===== src/rtl/regfile_seq.sv =====
// regfile_seq: operand-fetch / writeback sequencer for a 3-read / 1-write register file.
//   Accepts one (rs1, rs2, rd, wb) request, drives the read addresses, captures the
//   operands after RD_LAT cycles, hands them to the ALU via op_valid/op_ready, and
//   optionally performs a single writeback to rd.
//   Ports: clk, rst_n (async active-low) | req_* from decode | op_* to ALU |
//   wb_* from ALU | rf_* to/from the register file | busy, wr_cnt status.
module regfile_seq #(
  parameter int DW               = 16,
  parameter int AW               = 4,
  parameter int RD_LAT           = 1,
  parameter int ZERO_REG_PROTECT = 1
) (
  input  logic          clk,
  input  logic          rst_n,
  input  logic          req_valid,
  output logic          req_ready,
  input  logic [AW-1:0] req_rs1,
  input  logic [AW-1:0] req_rs2,
  input  logic [AW-1:0] req_rd,
  input  logic          req_wb,
  output logic          op_valid,
  input  logic          op_ready,
  output logic [DW-1:0] op_a,
  output logic [DW-1:0] op_b,
  output logic [DW-1:0] op_c,
  input  logic          wb_valid,
  output logic          wb_ready,
  input  logic [DW-1:0] wb_data,
  output logic [AW-1:0] rf_address1,
  output logic [AW-1:0] rf_address2,
  output logic [AW-1:0] rf_address3,
  output logic [DW-1:0] rf_din,
  output logic          rf_wen,
  input  logic [DW-1:0] rf_dout1,
  input  logic [DW-1:0] rf_dout2,
  input  logic [DW-1:0] rf_dout3,
  output logic          busy,
  output logic [15:0]   wr_cnt
);
  localparam int LW = (RD_LAT > 1) ? $clog2(RD_LAT) : 1;
  typedef enum logic [2:0] {IDLE, RD_WAIT, OP_HOLD, WB_WAIT, WB_WRITE} state_t;
  state_t        state_q, state_d;
  logic [LW-1:0] lat_cnt_q, lat_cnt_d;
  logic          wb_q, wb_d;
  logic [AW-1:0] addr1_q, addr1_d, addr2_q, addr2_d, addr3_q, addr3_d;
  logic [DW-1:0] op_a_q, op_a_d, op_b_q, op_b_d, op_c_q, op_c_d;
  logic          op_valid_q, op_valid_d;
  logic [DW-1:0] din_q, din_d;
  logic          wen_q, wen_d;
  logic [15:0]   wr_cnt_q, wr_cnt_d;
  always_comb begin
    state_d    = state_q;
    lat_cnt_d  = lat_cnt_q;
    wb_d       = wb_q;
    addr1_d    = addr1_q;
    addr2_d    = addr2_q;
    addr3_d    = addr3_q;
    op_a_d     = op_a_q;
    op_b_d     = op_b_q;
    op_c_d     = op_c_q;
    op_valid_d = op_valid_q;
    din_d      = din_q;
    wen_d      = wen_q;
    wr_cnt_d   = wr_cnt_q;
    case (state_q)
      IDLE: if (req_valid) begin
        addr1_d   = req_rs1;
        addr2_d   = req_rs2;
        addr3_d   = req_rd;
        wb_d      = req_wb;
        lat_cnt_d = LW'(RD_LAT - 1);
        state_d   = RD_WAIT;
      end
      RD_WAIT: if (lat_cnt_q == '0) begin
        op_a_d     = rf_dout1;
        op_b_d     = rf_dout2;
        op_c_d     = rf_dout3;
        op_valid_d = 1'b1;
        state_d    = OP_HOLD;
      end else begin
        lat_cnt_d = lat_cnt_q - 1'b1;
      end
      OP_HOLD: if (op_ready) begin
        op_valid_d = 1'b0;
        state_d    = wb_q ? WB_WAIT : IDLE;
      end
      WB_WAIT: if (wb_valid) begin
        din_d   = wb_data;
        // r0 is hard-wired to zero when protection is on: the cycle still runs, the write does not
        wen_d   = !((ZERO_REG_PROTECT != 0) && (addr3_q == '0));
        state_d = WB_WRITE;
      end
      WB_WRITE: begin
        wen_d    = 1'b0;
        wr_cnt_d = (wen_q && (wr_cnt_q != 16'hFFFF)) ? wr_cnt_q + 16'd1 : wr_cnt_q;
        state_d  = IDLE;
      end
      default: state_d = IDLE;
    endcase
  end
  always_ff @(posedge clk or negedge rst_n) begin
    if (!rst_n) begin
      state_q    <= IDLE;
      lat_cnt_q  <= '0;
      wb_q       <= 1'b0;
      addr1_q    <= '0;
      addr2_q    <= '0;
      addr3_q    <= '0;
      op_a_q     <= '0;
      op_b_q     <= '0;
      op_c_q     <= '0;
      op_valid_q <= 1'b0;
      din_q      <= '0;
      wen_q      <= 1'b0;
      wr_cnt_q   <= '0;
    end else begin
      state_q    <= state_d;
      lat_cnt_q  <= lat_cnt_d;
      wb_q       <= wb_d;
      addr1_q    <= addr1_d;
      addr2_q    <= addr2_d;
      addr3_q    <= addr3_d;
      op_a_q     <= op_a_d;
      op_b_q     <= op_b_d;
      op_c_q     <= op_c_d;
      op_valid_q <= op_valid_d;
      din_q      <= din_d;
      wen_q      <= wen_d;
      wr_cnt_q   <= wr_cnt_d;
    end
  end
  assign req_ready   = (state_q == IDLE);
  assign wb_ready    = (state_q == WB_WAIT);
  assign busy        = (state_q != IDLE);
  assign op_valid    = op_valid_q;
  assign op_a        = op_a_q;
  assign op_b        = op_b_q;
  assign op_c        = op_c_q;
  assign rf_address1 = addr1_q;
  assign rf_address2 = addr2_q;
  assign rf_address3 = addr3_q;
  assign rf_din      = din_q;
  assign rf_wen      = wen_q;
  assign wr_cnt      = wr_cnt_q;
endmodule


===== config.mk =====
export PLATFORM = asap7
export DESIGN_NAME = regfile_seq
export DESIGN_NICKNAME = d
export VERILOG_FILES = /design/src/rtl/regfile_seq.sv
export SDC_FILE = /design/constraint.sdc
export NUM_CORES = 1
export LEC_CHECK = 0
export BUFFER_PORTS_ARGS = -buffer_cell BUFx2_ASAP7_75t_R
export CAP_MARGIN = 10
export CORE_MARGIN = 1
export CORE_UTILIZATION = 35
export CORNER = BC
export CTS_CLUSTER_SIZE = 8
export DETAILED_ROUTE_END_ITERATION = 6
export GPL_TIMING_DRIVEN = 0
export PLACE_DENSITY_LB_ADDON = 0.15
export SLEW_MARGIN = 20
export SYNTH_ARGS = -nofsm -noshare
export SYNTH_HDL_FRONTEND = slang
export SYNTH_SLANG_ARGS = --single-unit

===== constraint.sdc =====
# times in ps, capacitances in fF
create_clock -name clk -period 223 [get_ports clk]
set_input_delay 55.75 -clock clk [delete_from_list [all_inputs] [get_ports clk]]
set_output_delay 55.75 -clock clk [all_outputs]
set_load 2 [all_outputs]

After elaboration in Yosys (flattened, before gate mapping)
Cells that the tools add are included.
Operators by class
  add/sub/neg operators: 2
  equal/unequal tests: 9
  muxes and demuxes: 14
  bitwise logic cells: 1
  reductions and logical operators: 16
Operators by type and width (number)
  $add A16 B1 Y16 const B: 1
  $ne A16 B16 Y1 const B: 1
  $mux W3: 4
  $pmux W3 S4: 1
  $reduce_and A2 Y1: 6
  $ne A2 B2 Y1 const B: 4
  $eq A3 B2 Y1 const B: 2
  $pmux W1 S2: 3
  $reduce_bool A2 Y1: 3
  $mux W1: 5
  $logic_not A4 Y1: 1
  $reduce_and A4 Y1: 1
  $eq A3 B1 Y1 const B: 1
  $eq A3 B3 Y1 const B: 1
  $logic_not A3 Y1: 1
  $reduce_and A3 Y1: 1
  $reduce_bool A3 Y1: 1
  $mux W2: 1
  $logic_and A1 B1 Y1: 1
  $logic_not A1 Y1: 1
  $not A1 Y1: 1
  $sub A1 B1 Y1 const B: 1
Storage, ports and cells
  bits in registers: 99
  input port bits: 82
  output and inout bits: 97
  logic and storage cells: 55

Longest topological paths before layout
Gate-level depths: netlist (run 1).
  word-level depth: 4
  depth in mapped cells: 6
  depth with buffers taken out: 4

Worst setup path before layout (run 1)
Ideal clock, no wire load.
  kind: register to register
  start: register wr_cnt_q[1], in the netlist wr_cnt[1]
  end: register wr_cnt_q[15], in the netlist wr_cnt[15]
  library setup time: 15.2 ps
  arrival: 182.4 ps
  data required time: 207.8 ps
  path slack: 25.5 ps
  stages on the path, launching flop included: 5
  buffers on the path: 0
  clock period less this slack: 197.5 ps
  cell sequence: DFFASRHQNx1 -> OR5x1 -> OR5x1 -> OR4x2 -> OAI21x1
On the way
  longest elaborated chain between the ends: 3
  elaborated cells on any way between the ends: 4
  classes of those cells: add/sub: 1; eq/ne: 1; reduce/logical: 2
Ends and longest elaborated chain
  start, declared: RTL line 50  | logic [15:0] wr_cnt_q, wr_cnt_d;
  start signal, assigned: RTL line 129  | wr_cnt_q <= wr_cnt_d;
  branches (longest 3 deep; another with $add A16 B1 Y16)
Several ways; the timed one is not identified.
A chain may end at the register's enable or synchronous reset.

Worst setup path after layout (run 1)
  start: register state_q[1]
  end: output port wb_ready
On the way
  longest elaborated chain between the ends: 1
Ends and longest elaborated chain
  start, declared: RTL line 42  | state_t state_q, state_d;
  start signal, assigned: RTL line 117  | state_q <= state_d;
  $eq A3 B2 Y1: RTL line 133  | assign wb_ready = (state_q == WB_WAIT);
  end, declared: RTL line 27  | output logic wb_ready,
No other way between the ends.

==> impl_metrics.tcl, run 1 <==
set metrics [dict create \
    end_kind "output pin" \
    clk_path_buf_depth 2 \
    die_width_um 15.5 \
    clk_pin_slew_ps 22 \
    fillerInstances 1000 \
    setup_viol 0 \
    wl_per_cell_um 1.74 \
    drt-total-wl_um 1460 \
    grt.overflow.total 0 \
    crit_arrival_ps 159 \
    finalSetupTns_ps 0 \
    netlist_area_um2 63.9 \
    cts_inserted_buffers 9 \
    tightest_slew_ps 90.9 \
    num_vias 4807 \
    finalCritPeriodShare 0.962 \
    postRouteAntennaNets 0 \
    diodes 0 \
    first_pass_iters 3 \
    initial_utilization 0.359 \
    yosys_warnings 1 \
    fmax_mhz 4660 \
    grt_max_degree 45 \
    coreArea_um2 178 \
    first_iter_violations 109 \
    grt_pass1_wl_um 2340 \
    wl_m2_um 583 \
    maxSlewHeadroom 0.716 \
    viasPerCell 5.73 \
    cp_max_fo 3 \
    num_rows 49 \
    die_h_um 15.5 \
    clk_latency_ps 51 \
    cts.sinks 98 \
    grt_pass1_vias 4585 \
    clock_skew_ps 4.54 \
    rsz0062_at_grt "false" \
    critical_path_class "register to output pin" \
    maxSlewViolCount 0 \
    critPathLaunchType "register" \
    wl_m4_um 164 \
    preCtsSetupSlack_ps 2.15 \
    io_pins 179 \
    dieArea_um2 241 \
    wl_m3_um 618 \
    fin_crit_ps 215 \
    dp_hpwl_um 1130 \
    area_delta_synth_final_pct 35.9 \
    synth_flop_cell "DFFASRHQNx1" \
    cts_tree "built" \
    async_reset_ff_frac 1.00 \
    p_leak_nw 38.3 \
    numPortBuffers 178 \
    outcome "finished clean" \
    synthDistinctLibCells 23 \
    vdd_drop_max_uv 6760 \
    hold_viol_final 0 \
    ctsHoldBuffers 0 \
    drv_cap 0 \
    drcViolationCount 0 \
    final_nets 818 \
    root_buffer "BUFx4" \
    hp-class "primary input to async pin" \
    setup_ws_ps 8.45 \
    avgSynthCellArea_um2 0.145 \
    htreeDepth 3 \
    synth-seq-cells 98 \
    syn_inst 442 \
    required_ps 167 \
    power_density_nw_per_um2 34600 \
    drive_gt1_frac 0.352 \
    yosysSeqAreaShare 0.581 \
    gp_congestion 0.547 \
    grt_usage 0.0750 \
]
cell families (layout without fill, tap and decap cells):
kind of cell | Yosys count | after routing | share of synthesized area
XOR/XNOR | 10 | 10 | 0.0255
flip-flops | 98 | 98 | 0.581
AO/OA/AOI/OAI | 93 | 93 | 0.132
other | 1 | 98 | 0.000684
AND/OR/NAND/NOR | 120 | 120 | 0.171
buffers and inverters | 120 | 322 | 0.0896
per-stage QoR:
stage	cells	util	cell area, µm²	power (mW)	hold WS, ps
floorplan	539	-	68.2	2.18	37.8
global placement	815	0.472	84.0	2.63	39.3
detailed placement	817	0.476	84.7	2.64	40.4
CTS	839	0.488	86.9	3.03	8.84
global route	839	0.488	86.9	3.14	5.68
finish	839	0.488	86.9	3.01	7.83
routing by layer:
layer	global-route usage	part of all wire
M2	0.173	0.40
M3	0.130	0.42
M4	0.0338	0.11
M5	0.0361	0.065
M6	0	0
M7	0	0
state kept, by name (all words and copies together) (netlist names):
name	flops
wb_q	1
op_valid	1
rf_address3	4
rf_address1	4
rf_address2	4
op_a	16
wr_cnt	16
op_b	16
op_c	16
rf_din	16
rf_wen	1
state_q	3
cell usage after synthesis, drive strengths merged, types with 2 or more instances:
cell	n	area share
AND2	19	0.026
OA21	5	0.0080
OR3	7	0.0096
AND3	6	0.0082
AO21	82	0.11
AOI21	4	0.0073
XNOR2	10	0.026
BUF	16	0.018
NOR2	68	0.093
OR5	3	0.0055
OR4	10	0.017
INV	104	0.071
NAND2	2	0.0027
AND4	3	0.0048
DFFASRHQN	98	0.58
critical path, stage by stage (launching register included):
cell	delay, ps
DFFASRHQNx1	51
BUFx6f	18
INVx2	6
AND3x1	18
BUFx2	16
area by class of cell:
class                      instances  area [µm²]  area share
clock inverter                     6       0.496     0.00570
inverter                         104        4.59      0.0529
tap                               98        2.86      0.0329
buffer                            16        1.25      0.0144
tie                               98        4.29      0.0493
timing repair buffer             186        14.2       0.163
multi-input combinational        223        21.0       0.242
sequential                        98        37.1       0.428
clock buffer                      10        1.09      0.0126
final timing paths:
| check | start | to | slack (ps) | cells past startpoint |
|---|---|---|---|---|
| worst max-delay path | state_q[1] | wb_ready | 8 | 4 |
| worst min-delay path | rst_n | wr_cnt[15] | 8 | 1 |
| worst max register to register | state_q[1] | wr_cnt[15] | 9 | 7 |
| worst min register to register | wr_cnt[15] | wr_cnt[15] | 40 | 1 |
| max in group asynchronous | rst_n | rf_din[12] | 151 | 2 |
| min in group clk | req_rs2[3] | rf_address2[3] | 15 | 2 |
layout by cell type, fill, tap and decap left out, drive strengths merged:
cell type	synthesis	layout
AO21	82	82
OA222	1	1
BUF	16	212
XNOR2	10	10
AND2	19	19
TIEHI	1	98
AND4	3	3
AND3	6	6
OR2	1	1
OA21	5	5
NOR2	68	68
OR5	3	3
DFFASRHQN	98	98
OR4	10	10
AOI21	4	4
NOR3	1	1
OAI21	1	1
INV	104	110
NAND2	2	2
OR3	7	7
where the power goes:
group	internal (mW)	leakage [nW]	total (mW)	switching (mW)
combinational	0.739	26.2	1.47	0.728
sequential	0.987	10.9	1.17	0.185
clock	0.134	1.20	0.371	0.237
repair_timing:
| action | CTS | global route |
|---|---|---|
| gates cloned | 0 | 0 |
| pin swaps | 0 | 1 |
| endpoints found under the setup margin | 11 | 10 |
| setup buffers | 6 | 0 |
| resized for setup | 2 | 3 |
No activity file was read; power rests on OpenSTA's default activity.
==> inputs of run 2 (changes only) <==
- ABC_AREA: default -> 1
- CORE_UTILIZATION: 35 -> 52
- SKIP_LAST_GASP: default -> 1
==> run 2 against run 1 <==
The run now ends with negative setup slack unresolved. Hold slack worse by 1.7 ps. Via count is 9.4% higher. Fmax is 4.4% lower. First-iteration DRC count is 4.6% higher. Cell area is 6.1% higher. Non-clock buffer count is 14 higher. Sequential power hardly changed. Clock power is 7.3% higher. Clock skew is 0.59 ps lower. Synthesized cell count is 11% higher. Global-route usage is 2.6 points higher. Power is 6.2% higher. Largest cell class unchanged. Largest power group unchanged.
==> impl_metrics.tcl, run 2 <==
set metrics [dict create \
    use_m4 0.0510 \
    finalCritPeriodShare 1.01 \
    synth_most_common_cell "INVx1" \
    postRouteAntennaNets 0 \
    num_rows 42 \
    wl_per_cell_um 1.66 \
    power_frac_seq 0.359 \
    drcViolationCount 0 \
    critical_path_class "register to output pin" \
    tightest_slew_ps 71.1 \
    preCtsSetupSlack_ps 8.61 \
    vdd_drop_max_uv 13700 \
    num_vias 5259 \
    synth-seq-cells 98 \
    cts_tree "built" \
    power_switching_mw 1.20 \
    required_ps 167 \
    first_iter_violations 114 \
    netlist_area_um2 68.7 \
    crit_slowest_cell "DFFASRHQNx1" \
    use_m2 0.221 \
    cp_max_fo 5 \
    synth_flop_cell "DFFASRHQNx1" \
    cts.sinks 98 \
    worst_r2r_path_depth 8 \
    p_sw_frac 0.377 \
    grt.overflow.total 0 \
    p_leak_nw 42.4 \
    diodes 0 \
    yosys_warnings 1 \
    grt_max_degree 46 \
    gp_congestion 0.561 \
    yosys-top-cells-count "101 x INVx1, 98 x DFFASRHQNx1, 81 x AO21x1" \
    synthDistinctLibCells 23 \
    grt_pass1_vias 5121 \
    hp-class "primary input to async pin" \
    reg2reg_to "wb_q" \
    maxSlewHeadroom 0.778 \
    end_kind "output pin" \
    setup_viol 1 \
    synth_top_cell_area_share 0.541 \
    violations "negative setup slack" \
    first_pass_iters 2 \
    r2r-start "state_q[2]" \
    clk_pin_slew_ps 21 \
    syn_inst 490 \
    die_h_um 13.5 \
    coreArea_um2 130 \
    m3_usage 0.184 \
    avgSynthCellArea_um2 0.140 \
    finalSetupTns_ps -1.44 \
    outcome "finished, violations left" \
    yosysSeqAreaShare 0.541 \
    yosysTopAreaCell "DFFASRHQNx1" \
    viasPerCell 5.98 \
    maxSlewViolCount 0 \
    layout_common_cells "190 x BUFx2, 99 x INVx1, 98 x DFFASRHQNx1, 98 x TIEHIx1, 81 x AO21x1" \
    power_density_nw_per_um2 34700 \
    clk_path_buf_depth 2 \
    max_stage_delay_ps 55 \
    grt_pass1_wl_um 2380 \
    hold_viol_final 0 \
    cts_inserted_buffers 9 \
    endpoint "busy" \
    ctsHoldBuffers 0 \
    die_width_um 13.5 \
    comb_power_share 0.517 \
    startpoint "state_q[2]" \
    critPathLaunchType "register" \
    power.internal_mw 1.99 \
    top_usage_layer "M2" \
    crit_arrival_ps 169 \
    final_nets 872 \
    numPortBuffers 178 \
    root_buffer "BUFx4" \
    path_cells "NAND2x1, NOR2x2, INVx1, BUFx3" \
    clock_skew_ps 3.95 \
    pwr-share-clk 0.124 \
    dp_hpwl_um 1150 \
    io_pins 179 \
    fmax_mhz 4460 \
    drt-total-wl_um 1460 \
    async_reset_ff_frac 1.00 \
    initial_utilization 0.529 \
    r2r_slack_ps 12 \
    dieArea_um2 182 \
    clk_latency_ps 49 \
    setup_ws_ps -1.44 \
    rsz0062_at_grt "true" \
    grt_usage 0.101 \
    drive_gt1_frac 0.333 \
    htreeDepth 3 \
    fin_crit_ps 224 \
    synth_area_leaders "DFFASRHQNx1 54%, AO21x1 10%, AND3x1 8.1%" \
    drv_cap 0 \
    final_common_cell "BUFx2" \
    area_delta_synth_final_pct 34.1 \
]
[run 2: cell types whose count changed after synthesis, sizes merged, moves of 7 or more]
cell   before  now
AND2       19    4
OAI21       1    9
NOR2       68   46
BUF        16   24
XOR2        0   13
NAND2       2   32
OR4        10    2
OR3         7    0
AND3        6   64
XNOR2      10    0
[run 2: how the worst min path moves through the flow]
| stage | slack (ps) | to | depth (start not counted) |
|---|---|---|---|
| after detailed placement | 46 | wr_cnt[6] | 1 |
| after floorplan | 39 | op_a[0] | 0 |
| final | 6 | wr_cnt[6] | 1 |
| after CTS | 7 | wr_cnt[6] | 1 |
| after global routing | 5 | wr_cnt[6] | 1 |
| after global placement | 45 | wr_cnt[5] | 1 |
[run 2: cells by family (layout without fill, tap and decap cells)]
family | count (synthesis) | after routing | share of synthesized area
compound gates | 98 | 98 | 0.133
other cells | 1 | 98 | 0.000637
xor+xnor | 13 | 13 | 0.0303
buf+inv | 129 | 337 | 0.0968
flops | 98 | 98 | 0.541
simple gates | 151 | 151 | 0.198
[run 2: power groups by stage]
| stage | Clock (mW) | Sequential [mW] | Combinational [mW] |
|---|---|---|---|
| 6_report | 0.398 | 1.15 | 1.65 |
| 5_1_grt | 0.423 | 1.16 | 1.73 |
| 4_1_cts | 0.404 | 1.15 | 1.64 |
| 3_5_place_dp | 0 | 1.17 | 1.57 |
| 3_3_place_gp | 0 | 1.17 | 1.55 |
| 2_1_floorplan | 0 | 1.15 | 1.10 |
[run 2: repair_timing]
item | in CTS | in global routing
hold endpoints to repair | 0 | 0
gates resized for setup | 10 | 0
setup buffers | 10 | 4
pin swaps | 2 | 0
setup endpoints to repair | 3 | 3
[run 2: cell type report]
type,instances,area [µm²]
Clock inverter,3,0.248
Tap cell,84,2.45
Multi-Input combinational cell,262,25.0
Inverter,105,4.69
Timing Repair Buffer,194,14.9
Clock buffer,13,1.57
Fill cell,673,37.6
Buffer,22,1.82
Tie cell,98,4.29
Sequential cell,98,37.1
[run 2: layer usage]
metal | routed length, µm | vias to the layer above
M1 | - | 2016
M2 | 507 | 2702
M3 | 649 | 421
M4 | 197 | 118
M5 | 104 | 2
M6 | 0 | 0
M7 | 0 | -
[run 2: per-stage QoR]
stage / utilization / power [mW] / instance area (µm²) / instances / hold WS (ps)
6_report: 0.710 / 3.20 / 92.2 / 879 / 6.15
5_1_grt: 0.710 / 3.32 / 92.2 / 879 / 5.02
4_1_cts: 0.708 / 3.19 / 92.0 / 876 / 7.19
3_5_place_dp: 0.686 / 2.74 / 89.0 / 851 / 45.8
3_3_place_gp: 0.681 / 2.71 / 88.4 / 849 / 44.9
2_1_floorplan: - / 2.26 / 73.0 / 587 / 38.8
[run 2: critical path, delay by kind of cell (launching register included)]
family,cells,cell delay [ps]
simple gates,2,40
flops,1,55
buf+inv,2,23
